--- src/rtl/eif_aer_pkg.sv ---
// eif_aer_pkg
//   Shared definitions for the spike address-event path behind eif_neuron.
//   - evt_type_e : type bit carried in the MSB of every event word
//   - evt_word_w : event word width for a given timestamp width
//   - DROP_CNT_W : width of the optional lost-event counter
package eif_aer_pkg;

  typedef enum logic {
    EVT_SPIKE = 1'b0,
    EVT_WRAP  = 1'b1
  } evt_type_e;

  localparam int DROP_CNT_W = 8;

  // One type bit on top of the timestamp field.
  function automatic int evt_word_w(input int ts_w);
    return ts_w + 1;
  endfunction

endpackage

--- src/rtl/spike_evt_fifo.sv ---
// spike_evt_fifo
//   Synchronous FIFO for AER event words with a registered head.
//   The head register is loaded at the same edge that makes an entry the
//   oldest one, so the word is visible the cycle after it is written.
// Ports:
//   clk, rst_n        clock, asynchronous active-low reset (pointers, count, head)
//   push, push_data   write request and word; ignored when full unless popping
//   pop               remove the head entry; ignored when empty
//   full, empty       occupancy flags
//   level             number of stored entries (0..DEPTH)
//   head              oldest entry; keeps its last value when empty
module spike_evt_fifo #(
  parameter int WIDTH = 9,
  parameter int DEPTH = 8
) (
  input  logic                    clk,
  input  logic                    rst_n,
  input  logic                    push,
  input  logic [WIDTH-1:0]        push_data,
  input  logic                    pop,
  output logic                    full,
  output logic                    empty,
  output logic [$clog2(DEPTH):0]  level,
  output logic [WIDTH-1:0]        head
);

  localparam int            AW         = $clog2(DEPTH);
  localparam logic [AW:0]   FULL_LEVEL = (AW+1)'(DEPTH);

  logic [WIDTH-1:0] mem [DEPTH];
  logic [AW-1:0]    wr_ptr;
  logic [AW-1:0]    rd_ptr;
  logic [AW-1:0]    rd_ptr_nxt;
  logic             push_ok;
  logic             pop_ok;
  logic [AW:0]      remaining;

  assign full       = (level == FULL_LEVEL);
  assign empty      = (level == '0);
  assign pop_ok     = pop & ~empty;
  // A full FIFO still takes a word when a pop frees a slot at the same edge.
  assign push_ok    = push & (~full | pop_ok);
  assign rd_ptr_nxt = rd_ptr + AW'(1);
  // Entries left over from before this edge once the pop is applied.
  assign remaining  = level - (AW+1)'(pop_ok);

  // Storage array, no reset needed: validity is tracked by level.
  always_ff @(posedge clk) begin
    if (push_ok) begin
      mem[wr_ptr] <= push_data;
    end
  end

  // Pointers, occupancy and the registered head word.
  always_ff @(posedge clk or negedge rst_n) begin
    if (!rst_n) begin
      wr_ptr <= '0;
      rd_ptr <= '0;
      level  <= '0;
      head   <= '0;
    end else begin
      if (push_ok) begin
        wr_ptr <= wr_ptr + AW'(1);
      end
      if (pop_ok) begin
        rd_ptr <= rd_ptr_nxt;
      end
      level <= remaining + (AW+1)'(push_ok);
      // Nothing older survives: the incoming word becomes the head directly.
      if (push_ok && (remaining == '0)) begin
        head <= push_data;
      end else if (pop_ok && (remaining != '0)) begin
        head <= mem[rd_ptr_nxt];
      end
    end
  end

endmodule

--- src/rtl/spike_aer_encoder.sv ---
// spike_aer_encoder
//   Time-stamps every cycle in which eif_neuron's spike output is high,
//   queues {type, timestamp} event words and streams them out on a
//   valid/ready interface. A wrap-marker word {EVT_WRAP, 0} is queued after
//   each timestamp rollover so the reader can rebuild absolute time.
// Ports:
//   clk, rst_n           clock, asynchronous active-low reset
//   spike                spike level; each high cycle is one event
//   out_valid/out_ready  output handshake, word taken when both are high
//   out_data             {type, timestamp}, held while waiting for out_ready
//   level                current FIFO occupancy
//   overflow             sticky flag, set when any event is lost
//   drop_cnt             saturating lost-event count (only with the option)
// Build option:
//   SPIKE_AER_DROP_CNT_EN adds drop_cnt; overflow is then drop_cnt != 0.
module spike_aer_encoder
  import eif_aer_pkg::*;
#(
  parameter int TS_W  = 8,
  parameter int DEPTH = 8
) (
  input  logic                          clk,
  input  logic                          rst_n,
  input  logic                          spike,
  output logic                          out_valid,
  input  logic                          out_ready,
  output logic [evt_word_w(TS_W)-1:0]   out_data,
  output logic [$clog2(DEPTH):0]        level,
`ifdef SPIKE_AER_DROP_CNT_EN
  output logic [DROP_CNT_W-1:0]         drop_cnt,
`endif
  output logic                          overflow
);

  localparam int EW = evt_word_w(TS_W);

  logic [TS_W-1:0] ts;
  logic            wrap_req;
  logic            wrap_pend;
  logic            pop;
  logic            can_push;
  logic            fifo_full;
  logic            fifo_empty;
  logic            push;
  logic [EW-1:0]   push_data;
  logic            mark_write;
  logic            spike_drop;
  logic            mark_drop;

  assign wrap_req  = &ts;
  assign out_valid = ~fifo_empty;
  assign pop       = out_valid & out_ready;
  assign can_push  = ~fifo_full | pop;

  // Write arbitration: a spike always wins the single write slot; a pending
  // marker only goes in on a spike-free cycle with room in the FIFO.
  always_comb begin
    push       = 1'b0;
    push_data  = '0;
    mark_write = 1'b0;
    spike_drop = 1'b0;
    if (spike) begin
      push       = can_push;
      push_data  = {EVT_SPIKE, ts};
      spike_drop = ~can_push;
    end else if (wrap_pend && can_push) begin
      push       = 1'b1;
      push_data  = {EVT_WRAP, {TS_W{1'b0}}};
      mark_write = 1'b1;
    end
    // Only one marker can be outstanding; a second rollover before the first
    // marker is written loses the new one.
    mark_drop = wrap_req & wrap_pend & ~mark_write;
  end

  // Free-running timestamp and the outstanding wrap-marker request.
  always_ff @(posedge clk or negedge rst_n) begin
    if (!rst_n) begin
      ts        <= '0;
      wrap_pend <= 1'b0;
    end else begin
      ts <= ts + TS_W'(1);
      if (wrap_req) begin
        wrap_pend <= 1'b1;
      end else if (mark_write) begin
        wrap_pend <= 1'b0;
      end
    end
  end

`ifdef SPIKE_AER_DROP_CNT_EN
  logic [1:0]          drop_inc;
  logic [DROP_CNT_W:0] drop_sum;

  // A spike and a marker can both be lost in the same cycle.
  assign drop_inc = {1'b0, spike_drop} + {1'b0, mark_drop};
  assign drop_sum = {1'b0, drop_cnt} + {{(DROP_CNT_W-1){1'b0}}, drop_inc};

  // Saturating lost-event counter.
  always_ff @(posedge clk or negedge rst_n) begin
    if (!rst_n) begin
      drop_cnt <= '0;
    end else if (drop_sum[DROP_CNT_W]) begin
      drop_cnt <= '1;
    end else begin
      drop_cnt <= drop_sum[DROP_CNT_W-1:0];
    end
  end

  assign overflow = (drop_cnt != '0);
`else
  // Sticky loss flag, cleared only by reset.
  always_ff @(posedge clk or negedge rst_n) begin
    if (!rst_n) begin
      overflow <= 1'b0;
    end else if (spike_drop || mark_drop) begin
      overflow <= 1'b1;
    end
  end
`endif

  spike_evt_fifo #(
    .WIDTH (EW),
    .DEPTH (DEPTH)
  ) u_fifo (
    .clk       (clk),
    .rst_n     (rst_n),
    .push      (push),
    .push_data (push_data),
    .pop       (pop),
    .full      (fifo_full),
    .empty     (fifo_empty),
    .level     (level),
    .head      (out_data)
  );

endmodule
--- config.mk ---
export PLATFORM = asap7
export DESIGN_NAME = spike_aer_encoder
export DESIGN_NICKNAME = d
export VERILOG_FILES = /design/src/rtl/eif_aer_pkg.sv /design/src/rtl/spike_evt_fifo.sv /design/src/rtl/spike_aer_encoder.sv
export SDC_FILE = /design/constraint.sdc
export NUM_CORES = 1
export LEC_CHECK = 0
export BUFFER_PORTS_ARGS = -buffer_cell BUFx2_ASAP7_75t_R
export CORE_ASPECT_RATIO = 1.2
export CORE_MARGIN = 0.5
export CORE_UTILIZATION = 45
export CORNER = BC
export CTS_CLUSTER_DIAMETER = 30
export DETAILED_ROUTE_END_ITERATION = 8
export PLACE_DENSITY_LB_ADDON = 0.1
export RECOVER_POWER = 50
export SETUP_SLACK_MARGIN = 50.0
export SYNTH_ARGS = -nofsm -noshare
export SYNTH_HDL_FRONTEND = slang
export SYNTH_SLANG_ARGS = --single-unit
--- constraint.sdc ---
# times in ps, capacitances in fF
create_clock -name clk -period 210 [get_ports clk]
set_input_delay 10.5 -clock clk [delete_from_list [all_inputs] [get_ports clk]]
set_output_delay 10.5 -clock clk [all_outputs]
set_load 2 [all_outputs]
==> results of run 1 <==
## Yosys cell counts, types with 2 or more instances
cell         instances  area (um^2)
AO21x2               2       0.2041
DFFHQNx1            72        21.00
OR5x1                2       0.2333
OR3x1               10       0.8748
INVx2                2       0.1166
OA21x2              34        3.470
BUFx2                6       0.4374
INVx1               33        1.443
NOR2x1              58        5.074
OR2x2                5       0.4374
OAI22x1             14        2.041
BUFx6f              13        1.895
BUFx4f              11        1.283
XOR2x2               7        1.123
AOI221x1             2       0.4082
NAND2x1             40        3.499
OA222x2              3       0.5249
AND3x1              11       0.9623
AND4x1               2       0.2041
OA22x2               3       0.4374
OA31x2               2       0.4374
OAI21x1             11        1.283
BUFx3                3       0.2624
AO221x1              4       0.5832
AND2x2               8       0.6998
OR4x1                3       0.3062
NOR2x2               2       0.2916
AO21x1              58        5.074
AND4x2               3       0.3499
XNOR2x2              5       0.8019
OA211x2             10        1.166
DFFASRHQNx1         29        10.99
AO222x2              6        1.050
NOR3x1               2       0.3208
## layout by cell type (no fill, tap or decap), types with 3 or more instances in the layout
| master | netlist | routed |
|---|---|---|
| AND2x2 | 8 | 7 |
| AND3x1 | 11 | 8 |
| AND4x2 | 3 | 4 |
| AO21x1 | 58 | 58 |
| AO221x1 | 4 | 4 |
| AO222x2 | 6 | 6 |
| BUFx2 | 6 | 40 |
| BUFx3 | 3 | 31 |
| BUFx4 | 0 | 10 |
| BUFx4f | 11 | 4 |
| BUFx6f | 13 | 26 |
| DFFASRHQNx1 | 29 | 29 |
| DFFHQNx1 | 72 | 72 |
| INVx1 | 33 | 27 |
| INVx2 | 2 | 5 |
| NAND2x1 | 40 | 16 |
| NAND2x2 | 1 | 25 |
| NOR2x1 | 58 | 40 |
| NOR2x2 | 2 | 21 |
| OA211x2 | 10 | 10 |
| OA21x2 | 34 | 34 |
| OA222x2 | 3 | 3 |
| OA22x2 | 3 | 3 |
| OAI21x1 | 11 | 11 |
| OAI22x1 | 14 | 14 |
| OR2x2 | 5 | 3 |
| OR3x1 | 10 | 9 |
| OR4x1 | 3 | 3 |
| TIEHIx1 | 1 | 29 |
| XNOR2x2 | 5 | 5 |
| XOR2x2 | 7 | 7 |
## how the worst max path moves through the flow
| stage | from | depth (start not counted) | to | slack, ps |
|---|---|---|---|---|
| after floorplan | u_fifo.level[2] | 8 | u_fifo.mem[6][7] | 14 |
| after global placement | u_fifo.rd_ptr[1] | 7 | u_fifo.head[2] | 17 |
| after detailed placement | u_fifo.rd_ptr[1] | 7 | u_fifo.head[3] | 15 |
| after CTS | u_fifo.rd_ptr[1] | 6 | u_fifo.head[7] | 18 |
| after global routing | u_fifo.level[1] | 8 | u_fifo.mem[4][0] | 4 |
| final | u_fifo.level[1] | 8 | u_fifo.mem[4][0] | 10 |
## power groups by stage
| stage | combinational [uW] | clock, uW | sequential (uW) |
|---|---|---|---|
| global route | 2310 | 484 | 1580 |
| CTS | 2120 | 465 | 1520 |
| global placement | 1820 | 0 | 1550 |
| detailed placement | 1840 | 0 | 1540 |
| finish | 2230 | 460 | 1560 |
| floorplan | 1750 | 0 | 1500 |
## final cells by class
type                            instances  area (um^2)
Multi-Input combinational cell        316        36.14
Sequential cell                       101        31.99
Tie cell                               29        1.268
Inverter                               35        1.720
Clock buffer                           15        1.837
Fill cell                             817        67.78
Clock inverter                          1       0.1021
Timing Repair Buffer                  100        10.06
Tap cell                              100        2.916
## worst max-delay path: stages (launching register included)
cell         delay [ps]
DFFASRHQNx1          47
AND3x4               24
BUFx2                16
BUFx6f               12
AOI221x1             19
AND3x4               30
BUFx12f              16
NOR2x1               10
AO21x1               13
## registers in the layout, indices dropped and copies added (netlist names)
name,count
u_fifo.mem,72
u_fifo.head,9
ts,8
u_fifo.level,4
u_fifo.rd_ptr,3
u_fifo.wr_ptr,3
overflow,1
wrap_pend,1
## repair_timing
item / 4_1_cts / 5_1_grt
hold buffers: 6 / 0
pin swaps: 22 / 18
setup buffers: 27 / 4
gates cloned: 16 / 2
hold endpoints to repair: 33 / 0
gates resized for setup: 63 / 67
setup endpoints to repair: 90 / 99
## kinds of logic after synthesis
logic type	share of synthesized area [%]
buffers and inverters	8.070
AOI/OAI and AO/OA	24.02
and+or+nand+nor	19.65
DFF	45.28
other	0.06192
xor gates and xnor gates	2.724
adders and majority gates	0.1858
## stage by stage
| step | setup slack [ps] | hold slack (ps) | instance area [um^2] |
|---|---|---|---|
| floorplan | 14.20 | -6.404 | 73.24 |
| global placement | 17.35 | 28.71 | 75.38 |
| detailed placement | 14.95 | 28.89 | 75.38 |
| CTS | 18.15 | 7.118 | 83.44 |
| global route | 3.955 | 1.540 | 86.04 |
| finish | 10.50 | 0.6789 | 86.04 |
## per-layer routing
| metal | global-route usage [%] | wire (um) | vias up |
|---|---|---|---|
| M7 | 0 | 0 | - |
| M6 | 0 | 0 | 0 |
| M5 | 2.829 | 22 | 0 |
| M4 | 1.510 | 105 | 19 |
| M3 | 23.96 | 878 | 236 |
| M2 | 25.55 | 607 | 2800 |
| M1 | - | - | 1844 |
==> results_dict.tcl, run 1 <==
set metrics [dict create \
    p_leak_uw 0.05295 \
    rows 50 \
    fp.dieArea_um2 183.1 \
    layout-drive-gt1-share_pct 44.89 \
    area_growth_pct 21.80 \
    insertion_delay_ps 49 \
    outcome "finished clean" \
    clkPwrFrac_pct 10.8 \
    finalSetupTns_ps 0 \
    grt.total_usage_pct 11.10 \
    start_kind "flop" \
    worst_ep_arrival_time_ps 242 \
    path_clk_slew_ps 22 \
    worst_pin_slew_ps 117.0 \
    sw_frac_of_total_pct 36.43 \
    rrSetupSlack_ps 10 \
    antenna_cells 0 \
    power_density_mw_per_mm2 49390 \
    power.switching_uw 1548 \
    drt_pass1_iterations 2 \
    critPathKind "flop to flop" \
    cts_buffers 9 \
    cp-end-kind "flop" \
    grt_pass1_vias 4440 \
    core_area_um2 153.8 \
    power.total_uw 4249 \
    ys_types 44 \
    crit_required_ps 252 \
    nets 596 \
    htree_levels 3 \
    yosys_warnings 1 \
    period_needed_ps 199.5 \
    hold_path_class "input pin to asynchronous set/reset pin" \
    cts_tree "built" \
    drtIter0Drc 87 \
    wl_per_cell_um 2.317 \
    final_cells 697 \
    wl_um 1615 \
    cts_max_path_buffers 2 \
    pin_count 19 \
    r2r-start "u_fifo.level[1]" \
    cp_max_fo 5 \
    grt_max_degree 30 \
    place.gp.congestion 0.5373 \
    seqPwrFrac_pct 36.8 \
    max_cap_viol_count 0 \
    fmax_mhz 5013 \
    syn_area_um2 70.64 \
    ys_seq_area_share_pct 45.28 \
    dp.cells 626 \
    p_comb_share_pct 52.4 \
    hold_viol_final 0 \
    netlist_instances 486 \
    fin_util_pct 55.93 \
    vias_per_cell 7.029 \
    maxSlewViolCount 0 \
    drc 0 \
    r2r-end "u_fifo.mem[4][0]" \
    synthArstFlopShare_pct 28.71 \
    ir_drop_mv 10.13 \
    root_buffer "BUFx4" \
    grt_first_pass_wirelength_um 2411 \
    grt_setup_unrepaired "true" \
    io_buffers 18 \
    slew-limit-headroom_pct 63.43 \
    die_w_um 12.44 \
    postRouteAntennaNets 0 \
    synth_seq_cells 101 \
    intPower_uw 2701 \
    skew_ps 3.110 \
    gr-total-overflow 0 \
    hpwl_um 946.4 \
    start_util_pct 45.92 \
    vias 4899 \
    synth_ff_type "DFFHQNx1" \
    syn_area_per_cell_um2 0.1453 \
    r2r_cells 8 \
    die_h_um 14.72 \
    clock_sinks 101 \
    setup_viol 0 \
    fin_crit_sh_pct 95.00 \
]
Note: power is estimated with default switching activity, not from simulation.
==> inputs of run 2 (changes only) <==
--- a/config.mk
+++ b/config.mk
@@ -8,7 +8,7 @@
 export BUFFER_PORTS_ARGS = -buffer_cell BUFx2_ASAP7_75t_R
 export CORE_ASPECT_RATIO = 1.2
 export CORE_MARGIN = 0.5
-export CORE_UTILIZATION = 45
+export CORE_UTILIZATION = 62
 export CORNER = BC
 export CTS_CLUSTER_DIAMETER = 30
 export DETAILED_ROUTE_END_ITERATION = 8
==> run 2 against run 1 <==
Via count is 2.2% higher; worst setup slack improved by 3.3 ps; cell area is 0.86% higher; cell count decreased by 1.6%.
==> results_dict.tcl, run 2 (synthesis results as in run 1) <==
set metrics [dict create \
    fp.dieArea_um2 136.4 \
    worst_ep_arrival_time_ps 238 \
    drt_pass1_iterations 4 \
    maxSlewViolCount 0 \
    nets 599 \
    layout-drive-gt1-share_pct 45.33 \
    die_w_um 10.74 \
    htree_levels 3 \
    multi_input_area_um2 36.14 \
    cts_tree "built" \
    hpwl_um 927.7 \
    fmax_mhz 5096 \
    place_area_um2 74.77 \
    start_kind "flop" \
    place.gp.congestion 0.5958 \
    ir_drop_mv 22.87 \
    layout_common_cells "72 x DFFHQNx1, 58 x AO21x1, 39 x BUFx2" \
    clock_sinks 101 \
    crit_slowest_cell "DFFASRHQNx1" \
    grt_pass1_vias 4391 \
    wl_um 1560 \
    grt.total_usage_pct 13.97 \
    period_needed_ps 196.2 \
    vias_per_cell 7.296 \
    io_buffers 18 \
    cp_common_cell "AND3x1" \
    antenna_cells 0 \
    die_h_um 12.69 \
    rows 43 \
    core_area_um2 112.2 \
    path_clk_slew_ps 25 \
    area_growth_pct 22.85 \
    final_cells 686 \
    gr-total-overflow 0 \
    p_leak_uw 0.05376 \
    fillers 546 \
    finalSetupTns_ps 0 \
    power_density_mw_per_mm2 48990 \
    root_buffer "BUFx4" \
    seq_area_um2 31.99 \
    dp.cells 611 \
    final_common_cell "DFFHQNx1" \
    top_register "u_fifo.mem" \
    top_regs "u_fifo.mem (72), u_fifo.head (9), ts (8)" \
    postRouteAntennaNets 0 \
    fin_crit_sh_pct 93.44 \
    grt_max_degree 30 \
    max_cap_viol_count 0 \
    grt_first_pass_wirelength_um 2314 \
    slew-limit-headroom_pct 62.23 \
    critPathKind "flop to flop" \
    cp-end-kind "flop" \
    crit_required_ps 252 \
    cp_max_fo 5 \
    max_stage_delay_ps 46 \
    largest_reg_flops 72 \
    design_area_um2 86.78 \
    cts_max_path_buffers 2 \
    drtIter0Drc 147 \
    drc 0 \
    wl_per_cell_um 2.274 \
    worst_pin_slew_ps 120.9 \
    crit_chain "AND3x1 -> BUFx6f -> AOI221x1 -> AND3x1 -> BUFx12f -> NOR2x2 -> AO21x1" \
    setup_viol 0 \
    vias 5005 \
    hold_path_class "input pin to asynchronous set/reset pin" \
    skew_ps 5.282 \
    start_util_pct 62.95 \
    cts_buffers 9 \
    grt_setup_unrepaired "true" \
    pin_count 19 \
    insertion_delay_ps 52 \
    hold_viol_final 0 \
    rrSetupSlack_ps 14 \
    outcome "finished clean" \
]
-- run 2: cell count changes in the layout (fill, tap and decap cells not counted), moves of 2 or more --
cell          change
NAND2x2           -5
NOR2x2           +11
AND3x1            +3
BUFx6f            +2
AND3x2            -2
NOR2x1           -11
BUFx12f           +2
INVx3             +2
INVx1             +2
BUFx4f            -3
NAND2x1           +5
CKINVDCx5p33      +2
-- run 2: worst paths after layout --
| check | end | startpoint | cells past startpoint |
|---|---|---|---|
| max in group asynchronous | u_fifo.rd_ptr[2] | rst_n | 4 |
| worst max register to register | u_fifo.mem[4][4] | u_fifo.level[0] | 7 |
| worst min register to register | u_fifo.mem[6][6] | u_fifo.mem[6][6] | 2 |
| worst max-delay path | u_fifo.mem[4][4] | u_fifo.level[0] | 7 |
| worst min-delay path | u_fifo.head[4] | rst_n | 4 |
| min in group clk | overflow | spike | 4 |
-- run 2: where the power goes --
group	leakage [uW]	internal (uW)	switching, uW	total (uW)
combinational	0.0378	1230	1000	2230
clock	0.00141	161	277	438
sequential	0.0146	1260	319	1580
-- run 2: layout make-up --
type | instances | area share, %
tie | 29 | 1.462
timing repair buffer | 103 | 12.45
clock buffer | 10 | 1.327
clock inverter | 6 | 1.445
multi-input combinational | 316 | 41.65
sequential | 101 | 36.86
inverter | 35 | 1.915
tap | 86 | 2.890
-- run 2: timing repair --
item	4_1_cts	5_1_grt
gates cloned	18	2
hold buffers	6	0
setup buffers	19	14
gates resized for setup	63	68
pin swaps	13	15
hold endpoints to repair	33	0
setup endpoints to repair	90	97
-- run 2: worst max-delay path, delay by kind of cell (launching register included) --
family | cells | cell delay [ps]
AOI/OAI and AO/OA | 2 | 29
DFF | 1 | 46
buffers and inverters | 2 | 38
and+or+nand+nor | 3 | 68
-- run 2: routing by layer --
layer	routed length (um)	part of all wire [%]	up-vias	GRT usage, %
M7	0	0	-	0
M2	523	34	2820	31.21
M3	866	56	302	30.59
M6	0	0	0	0
M1	-	-	1851	-
M4	138	8.8	32	2.286
M5	32	2.1	0	3.523
-- run 2: metrics by stage --
| stage | setup slack [ps] | utilization [%] | power, uW | hold slack, ps |
|---|---|---|---|---|
| after floorplan | 14.20 | - | 3249 | -6.404 |
| after global placement | 16.83 | 66.62 | 3348 | 28.88 |
| after detailed placement | 15.38 | 66.62 | 3369 | 29.26 |
| after CTS | 19.87 | 73.91 | 4036 | 8.734 |
| after global routing | 9.325 | 77.33 | 4346 | 6.782 |
| final | 13.78 | 77.33 | 4252 | 4.637 |
==> inputs of run 3 (changes only) <==
--- a/config.mk
+++ b/config.mk
@@ -6,11 +6,12 @@
 export NUM_CORES = 1
 export LEC_CHECK = 0
 export BUFFER_PORTS_ARGS = -buffer_cell BUFx2_ASAP7_75t_R
-export CORE_ASPECT_RATIO = 1.2
+export CORE_ASPECT_RATIO = 1.25
 export CORE_MARGIN = 0.5
 export CORE_UTILIZATION = 62
 export CORNER = BC
 export CTS_CLUSTER_DIAMETER = 30
+export CTS_CLUSTER_SIZE = 25
 export DETAILED_ROUTE_END_ITERATION = 8
 export PLACE_DENSITY_LB_ADDON = 0.1
 export RECOVER_POWER = 50
==> constraint.sdc (replaced) <==
# times in ps, capacitances in fF
create_clock -name clk -period 220 [get_ports clk]
set_input_delay 11 -clock clk [delete_from_list [all_inputs] [get_ports clk]]
set_output_delay 11 -clock clk [all_outputs]
set_load 2 [all_outputs]
==> run 3 against run 2 <==
Total power shrank 7.5%; critical endpoint is now u_fifo.head[5]; die area hardly changed; highest routed layer unchanged; sequential power shrank 6%; clock skew shrank 2.0 ps; clock power fell by 11%; worst setup slack improved by 16 ps.
==> results_dict.tcl, run 3 (synthesis results as in run 1) <==
set metrics [dict create \
    outcome "finished clean" \
    path_clk_slew_ps 22 \
    nets 588 \
    cts_tree "built" \
    m3_length_um 845 \
    die_h_um 12.93 \
    dp_slack_ps 27.70 \
    fin_crit_sh_pct 86.36 \
    slew-limit-headroom_pct 66.53 \
    top_register "u_fifo.mem" \
    r2r-start "u_fifo.rd_ptr[1]" \
    p_leak_uw 0.05089 \
    layout-drive-gt1-share_pct 42.95 \
    worst_pin_slew_ps 107.1 \
    io_buffers 18 \
    cts_max_path_buffers 2 \
    drt_pass1_iterations 4 \
    design_area_um2 83.78 \
    fin_ws_ps 30.00 \
    critPathBufInv 1 \
    skew_ps 3.310 \
    grt_pass1_vias 4283 \
    crit_required_ps 266 \
    seq_area_um2 31.99 \
    pin_count 19 \
    multi_input_area_um2 35.68 \
    rows 44 \
    cp_max_fo 5 \
    grt_setup_unrepaired "true" \
    final_common_cell "DFFHQNx1" \
    worst_ep_arrival_time_ps 236 \
    root_buffer "BUFx4" \
    clock_sinks 101 \
    start_kind "flop" \
    place.gp.congestion 0.5519 \
    period_needed_ps 190.0 \
    dr_wl_m4_um 128 \
    start_util_pct 62.56 \
    hold_viol_final 0 \
    crit_slowest_cell "DFFASRHQNx1" \
    top_regs "u_fifo.mem (72), u_fifo.head (9), ts (8)" \
    fmax_mhz 5263 \
    grt_max_degree 30 \
    power_density_mw_per_mm2 46960 \
    hold_path_class "input pin to asynchronous set/reset pin" \
    vias 4864 \
    postRouteAntennaNets 0 \
    drtIter0Drc 120 \
    m2Wirelength_um 506 \
    largest_reg_flops 72 \
    gr-total-overflow 0 \
    cts_buffers 9 \
    crit_path_start "u_fifo.rd_ptr[1]" \
    htree_levels 3 \
    drc 0 \
    setup_viol 0 \
    die_w_um 10.55 \
    layout_common_cells "72 x DFFHQNx1, 57 x AO21x1, 37 x BUFx2" \
    fin_util_pct 74.20 \
    insertion_delay_ps 50 \
    wl_per_cell_um 2.214 \
    maxSlewViolCount 0 \
    crit_chain "BUFx6f -> NOR2x2 -> XNOR2x2 -> OR3x1 -> OA31x2 -> AO222x2" \
    fillers 560 \
    place_area_um2 74.45 \
    area_growth_pct 18.60 \
    fp.dieArea_um2 136.4 \
    critPathTopFamily "flip-flops" \
    antenna_cells 0 \
    ir_drop_mv 13.74 \
    core_area_um2 112.9 \
    vias_per_cell 7.185 \
    max_cap_viol_count 0 \
    cp-end-kind "flop" \
    finalSetupTns_ps 0 \
    max_stage_delay_ps 52 \
    top_layer_used "M5" \
    grt_first_pass_wirelength_um 2152 \
    hpwl_um 912.2 \
    critPathKind "flop to flop" \
    wl_um 1499 \
    grt.total_usage_pct 12.81 \
]
run 3: metrics by stage:
step / hold slack [ps] / cells / total power (uW)
2_1_floorplan: -5.904 / 514 / 3100
3_3_place_gp: 28.13 / 612 / 3184
3_5_place_dp: 27.48 / 612 / 3203
4_1_cts: 5.782 / 661 / 3761
5_1_grt: 6.785 / 677 / 4031
6_report: 5.427 / 677 / 3934
run 3: cell type report:
type                            count  share of cell area (%)
Tie cell                           29                   1.514
Clock inverter                      3                  0.2959
Clock buffer                       13                   1.671
Sequential cell                   101                   38.18
Timing Repair Buffer               92                   10.77
Tap cell                           88                   3.063
Multi-Input combinational cell    316                   42.59
Inverter                           35                   1.914
run 3: path summary, 6_finish.rpt:
check | end | slack, ps | cells past startpoint
max in group asynchronous | u_fifo.head[5] | 186 | 4
min in group clk | overflow | 10 | 4
worst min-delay path | ts[3] | 5 | 4
worst min register to register | u_fifo.mem[3][8] | 46 | 2
worst max-delay path | u_fifo.head[5] | 30 | 6
worst max register to register | u_fifo.head[5] | 30 | 6
run 3: repair_timing:
item | 4_1_cts | 5_1_grt
endpoints found under the setup margin | 76 | 87
gates resized for setup | 50 | 68
setup buffers | 20 | 9
hold buffers | 6 | 0
cloned | 7 | 7
pin swaps | 14 | 9
endpoints found under the hold margin | 31 | 0
run 3: report_power, final:
part / switching (uW) / internal [uW]
Sequential: 283 / 1200
Clock: 232 / 160
Combinational: 938 / 1120
Total: 1450 / 2480
run 3: tightest hold or removal path: stages:
cell and delay [ps]:
BUFx2 10, BUFx2 11, BUFx2 11, BUFx2 40
run 3: per-layer routing:
metal  up-vias  global-route usage [%]
M2        2704                   28.14
M5           0                   3.407
M3         306                   28.39
M1        1829                       -
M7           -                       0
M6           0                       0
M4          25                   1.762
